### config.mk
export PLATFORM = asap7
export DESIGN_NAME = elastic_join_alu_fork
export DESIGN_NICKNAME = d
export VERILOG_FILES = /design/src/rtl/elastic_join_alu_fork.sv
export SDC_FILE = /design/constraint.sdc
export NUM_CORES = 2
export LEC_CHECK = 0
export BUFFER_PORTS_ARGS = -buffer_cell BUFx4_ASAP7_75t_R
export CORE_MARGIN = 1
export CORE_UTILIZATION = 58
export CORNER = WC
export DETAILED_ROUTE_END_ITERATION = 10
export GPL_ROUTABILITY_DRIVEN = 0
export PLACE_DENSITY = 0.81
export SETUP_SLACK_MARGIN = 5.0
export SYNTH_ARGS = -nofsm -noshare
export SYNTH_HDL_FRONTEND = slang
export SYNTH_SLANG_ARGS = --single-unit
### constraint.sdc
# times in ps, capacitances in fF
create_clock -name clk -period 2450 [get_ports clk]
set_input_delay 735 -clock clk [delete_from_list [all_inputs] [get_ports clk]]
set_output_delay 735 -clock clk [all_outputs]
set_load 0.5 [all_outputs]
### src/rtl/elastic_join_alu_fork.sv
// elastic_join_alu_fork: joins two operand streams, applies an ALU op, eagerly forks the registered result.
module elastic_join_alu_fork #(
  parameter int DATA_WIDTH = 32,
  parameter int FORK_NUM   = 4
) (
  input  logic                  clk,
  input  logic                  reset_n,
  input  logic [3:0]            op,
  input  logic                  valid_input_a,
  output logic                  stop_input_a,
  input  logic [DATA_WIDTH-1:0] data_input_a,
  input  logic                  valid_input_b,
  output logic                  stop_input_b,
  input  logic [DATA_WIDTH-1:0] data_input_b,
  output logic [FORK_NUM-1:0]   valid_output,
  input  logic [FORK_NUM-1:0]   stop_output,
  output logic [DATA_WIDTH-1:0] data_output
);
  localparam int SW = DATA_WIDTH > 1 ? $clog2(DATA_WIDTH) : 1;
  logic [DATA_WIDTH-1:0] r_data;
  logic                  r_full;
  logic [FORK_NUM-1:0]   r_sent;
  logic [FORK_NUM-1:0]   w_done;
  logic                  w_all_done;
  logic                  w_fire;
  logic [DATA_WIDTH-1:0] w_alu;
  logic [SW-1:0]         w_sh;
  assign w_sh         = data_input_b[SW-1:0];
  assign w_done       = r_sent | ~stop_output;
  assign w_all_done   = r_full & (&w_done);
  // reset_n in the fire term keeps both operand stops asserted during reset
  assign w_fire       = reset_n & valid_input_a & valid_input_b & (~r_full | w_all_done);
  assign stop_input_a = ~w_fire;
  assign stop_input_b = ~w_fire;
  assign valid_output = {FORK_NUM{r_full}} & ~r_sent;
  assign data_output  = r_data;
  always_comb begin
    w_alu = '0;
    case (op)
      4'd0: w_alu = data_input_a + data_input_b;
      4'd1: w_alu = data_input_a - data_input_b;
      4'd2: w_alu = data_input_a * data_input_b;
      4'd3: w_alu = data_input_a & data_input_b;
      4'd4: w_alu = data_input_a | data_input_b;
      4'd5: w_alu = data_input_a ^ data_input_b;
      4'd6: w_alu = data_input_a << w_sh;
      4'd7: w_alu = data_input_a >> w_sh;
      4'd8: w_alu = data_input_a;
      4'd9: w_alu = {{(DATA_WIDTH-1){1'b0}}, data_input_a < data_input_b};
      default: w_alu = '0;
    endcase
  end
  always_ff @(posedge clk or negedge reset_n) begin
    if (!reset_n) begin
      r_data <= '0;
      r_full <= 1'b0;
      r_sent <= '0;
    end else begin
      if (w_fire) begin
        r_data <= w_alu;
        r_full <= 1'b1;
      end else if (w_all_done) begin
        r_full <= 1'b0;
      end
      r_sent <= w_all_done ? '0 : r_sent | (valid_output & ~stop_output);
    end
  end
endmodule

==> metrics.txt <==
Die H 27.3 um; worst path arrival time 2373 ps; asr flop ratio synth 1.00; vias in the first global route 27.9k; Max-cap violations 0; first-pass GRT wire length 15600 um; Worst slew margin 0.215; Yosys top cell by area FAx1; share of cells above drive strength 1 0.398; Slowest-stage cell, CP FAx1; DR vias/cell 8.14; RSZ-0062 raised after global routing no; WL per Instance 2.81 um; Hold-fix buffers, CTS 0; Slew @ Worst Pin 251 ps; die area 745 um2; Clock Latency Late Sink 69 ps; Synth Instances 3550; slowest stage delay, CP 91 ps; Die X 27.3 um; startpoint types primary input; Area Growth Syn to Fin 1.42%; Fillers 3489; Crit path required time 2491 ps; Synth cell types 43; dpl cell area 375 um2; core box area 635 um2; most common cell after layout, fill and taps aside INVx1; largest net degree at the start of global routing 60; row cnt 93; input/output buffers 113; Pre-antenna DRT Iters 6; Root Buffer BUFx8; drt drc 0; M3 usage 0.348; Tcrit/Tclk final 0.952; final setup fails 0; Synth Area per Inst 0.105 um2; most frequent cells in the layout 767 x INVx1, 540 x AND2x2, 400 x FAx1; crit path max fanout 30; Final Max Tran Viols 0; CTS resizes 0; area share of the largest cell type after synthesis 0.220; WP buf/inv 4; diode count 0; sequential fraction of the synthesis area 0.0378; busiest layer in global routing M2; final clock skew 3.27 ps; synthesized flop and latch total 37; Mapped Area 371 um2; Tmin final 2331 ps; placed insts 3711; Post-DP HPWL 8160 um; DRT antenna net count 0; Crit. End Element flop; Final Hold Viols 0; top post-synthesis cells by area FAx1 22%, AND2x2 13%, INVx1 9.1%; drt total wl 10400 um; Fmax 429 MHz; clk buf depth 2; CP Class in -> reg; synth warn 1; grt total ovfl 0; DR vias 30.3k; CTS tree done; CTS Buf Count 5; CTS Sinks 37; Post-synth top flop DFFASRHQNx1; Crit path max-delay family adder cells; I/O pins 114; M2 Usage GRT 0.364; reg-to-reg slack, setup 1701 ps; setup_tns 0 ps; starting density of the core 0.585; run status completed; Total GRT Usage 0.169; post-route cell area 376 um2; Post-CTS Setup Bufs 0; M4 Track Usage GR 0.0753; Reg clk slew, reported paths 22 ps; worst min path class reg -> reg; Nets 3961; initial DRC count 842; H-tree Lvls 2; Finished Layout Cells 3719
[Yosys cell counts, types with 2 or more instances]
| library cell | n |
|---|---|
| INVx1 | 772 |
| AND2x2 | 540 |
| FAx1 | 400 |
| BUFx2 | 255 |
| AO21x1 | 228 |
| XNOR2x2 | 192 |
| NAND2x1 | 154 |
| OA211x2 | 145 |
| NOR2x1 | 134 |
| OA21x2 | 96 |
| XOR2x2 | 85 |
| MAJx2 | 79 |
| OR3x1 | 62 |
| AND3x1 | 59 |
| OR2x2 | 53 |
| AOI21x1 | 41 |
| AO221x1 | 38 |
| DFFASRHQNx1 | 37 |
| OAI21x1 | 35 |
| AO32x1 | 25 |
| OA22x2 | 19 |
| OR4x1 | 18 |
| AOI22x1 | 12 |
| AO22x1 | 10 |
| AOI211x1 | 9 |
| OR5x1 | 9 |
| AND4x1 | 7 |
| AND5x1 | 5 |
| AOI221x1 | 4 |
| BUFx3 | 4 |
| OAI22x1 | 4 |
| OA31x2 | 3 |
| AO211x2 | 2 |
| AO222x2 | 2 |
| AO31x2 | 2 |
| OA222x2 | 2 |
| XNOR2x1 | 2 |
[layer usage]
metal / part of all wire / vias to the layer above / wire, um
M5: 0.041 / 20 / 424
M6: 0.0028 / 4 / 29
M3: 0.48 / 3367 / 5040
M1: - / 9976 / -
M7: 0.00096 / - / 10
M4: 0.21 / 408 / 2200
M2: 0.26 / 16500 / 2730
[through the flow]
stage	util	worst slack (ps)	hold WS, ps
floorplan	-	8.75	80.3
global placement	0.591	69.1	83.7
detailed placement	0.591	46.6	84.6
CTS	0.593	124	84.5
global route	0.593	71.9	87.8
finish	0.593	119	83.2
[layout make-up]
class                           count  area (um2)  share of cell area
Multi-Input combinational cell   2479         304               0.808
Inverter                          773        33.9              0.0901
Timing Repair Buffer              152        14.5              0.0386
Sequential cell                    37        14.0              0.0373
Tap cell                          233        6.79              0.0180
Tie cell                           37        1.62             0.00430
Clock buffer                        8        1.36             0.00360
[registers in the layout, indices dropped and copies added, names as in the netlist]
register,flops
data_output,32
r_sent,4
r_full,1
[path summary, 6_finish.rpt]
kind	depth (start not counted)	start	end
min reg2reg	1	data_output[7]	data_output[7]
min in group asynchronous	1	reset_n	data_output[17]
max in group asynchronous	1	reset_n	data_output[11]
min	1	data_output[7]	data_output[7]
max	34	data_input_b[3]	data_output[30]
max reg2reg	13	r_sent[2]	data_output[24]
[cell families (layout without fill, tap and decap cells)]
family,count (synthesis),after routing,synth area share
buffers and inverters,1033,933,0.143
other,1,37,0.000118
adders and majority gates,479,479,0.248
AOI/OAI and AO/OA,679,679,0.203
xor gates and xnor gates,280,280,0.121
and+or+nand+nor,1041,1041,0.247
DFF,37,37,0.0378
[worst register-to-register path: stages, from the launching register on]
cell and delay, ps:
DFFASRHQNx1 97, AO22x1 46, AOI221x1 28, OR2x2 50
AND2x2 65, INVx2 84, BUFx2 93, AO221x1 60
INVx1 14, OA211x2 54, OAI21x1 18, AO21x1 43
AO221x1 36, OA21x2 34
Power is not shown: default switching activity piles up to over one toggle a cycle in this logic, so the estimate is an artifact.
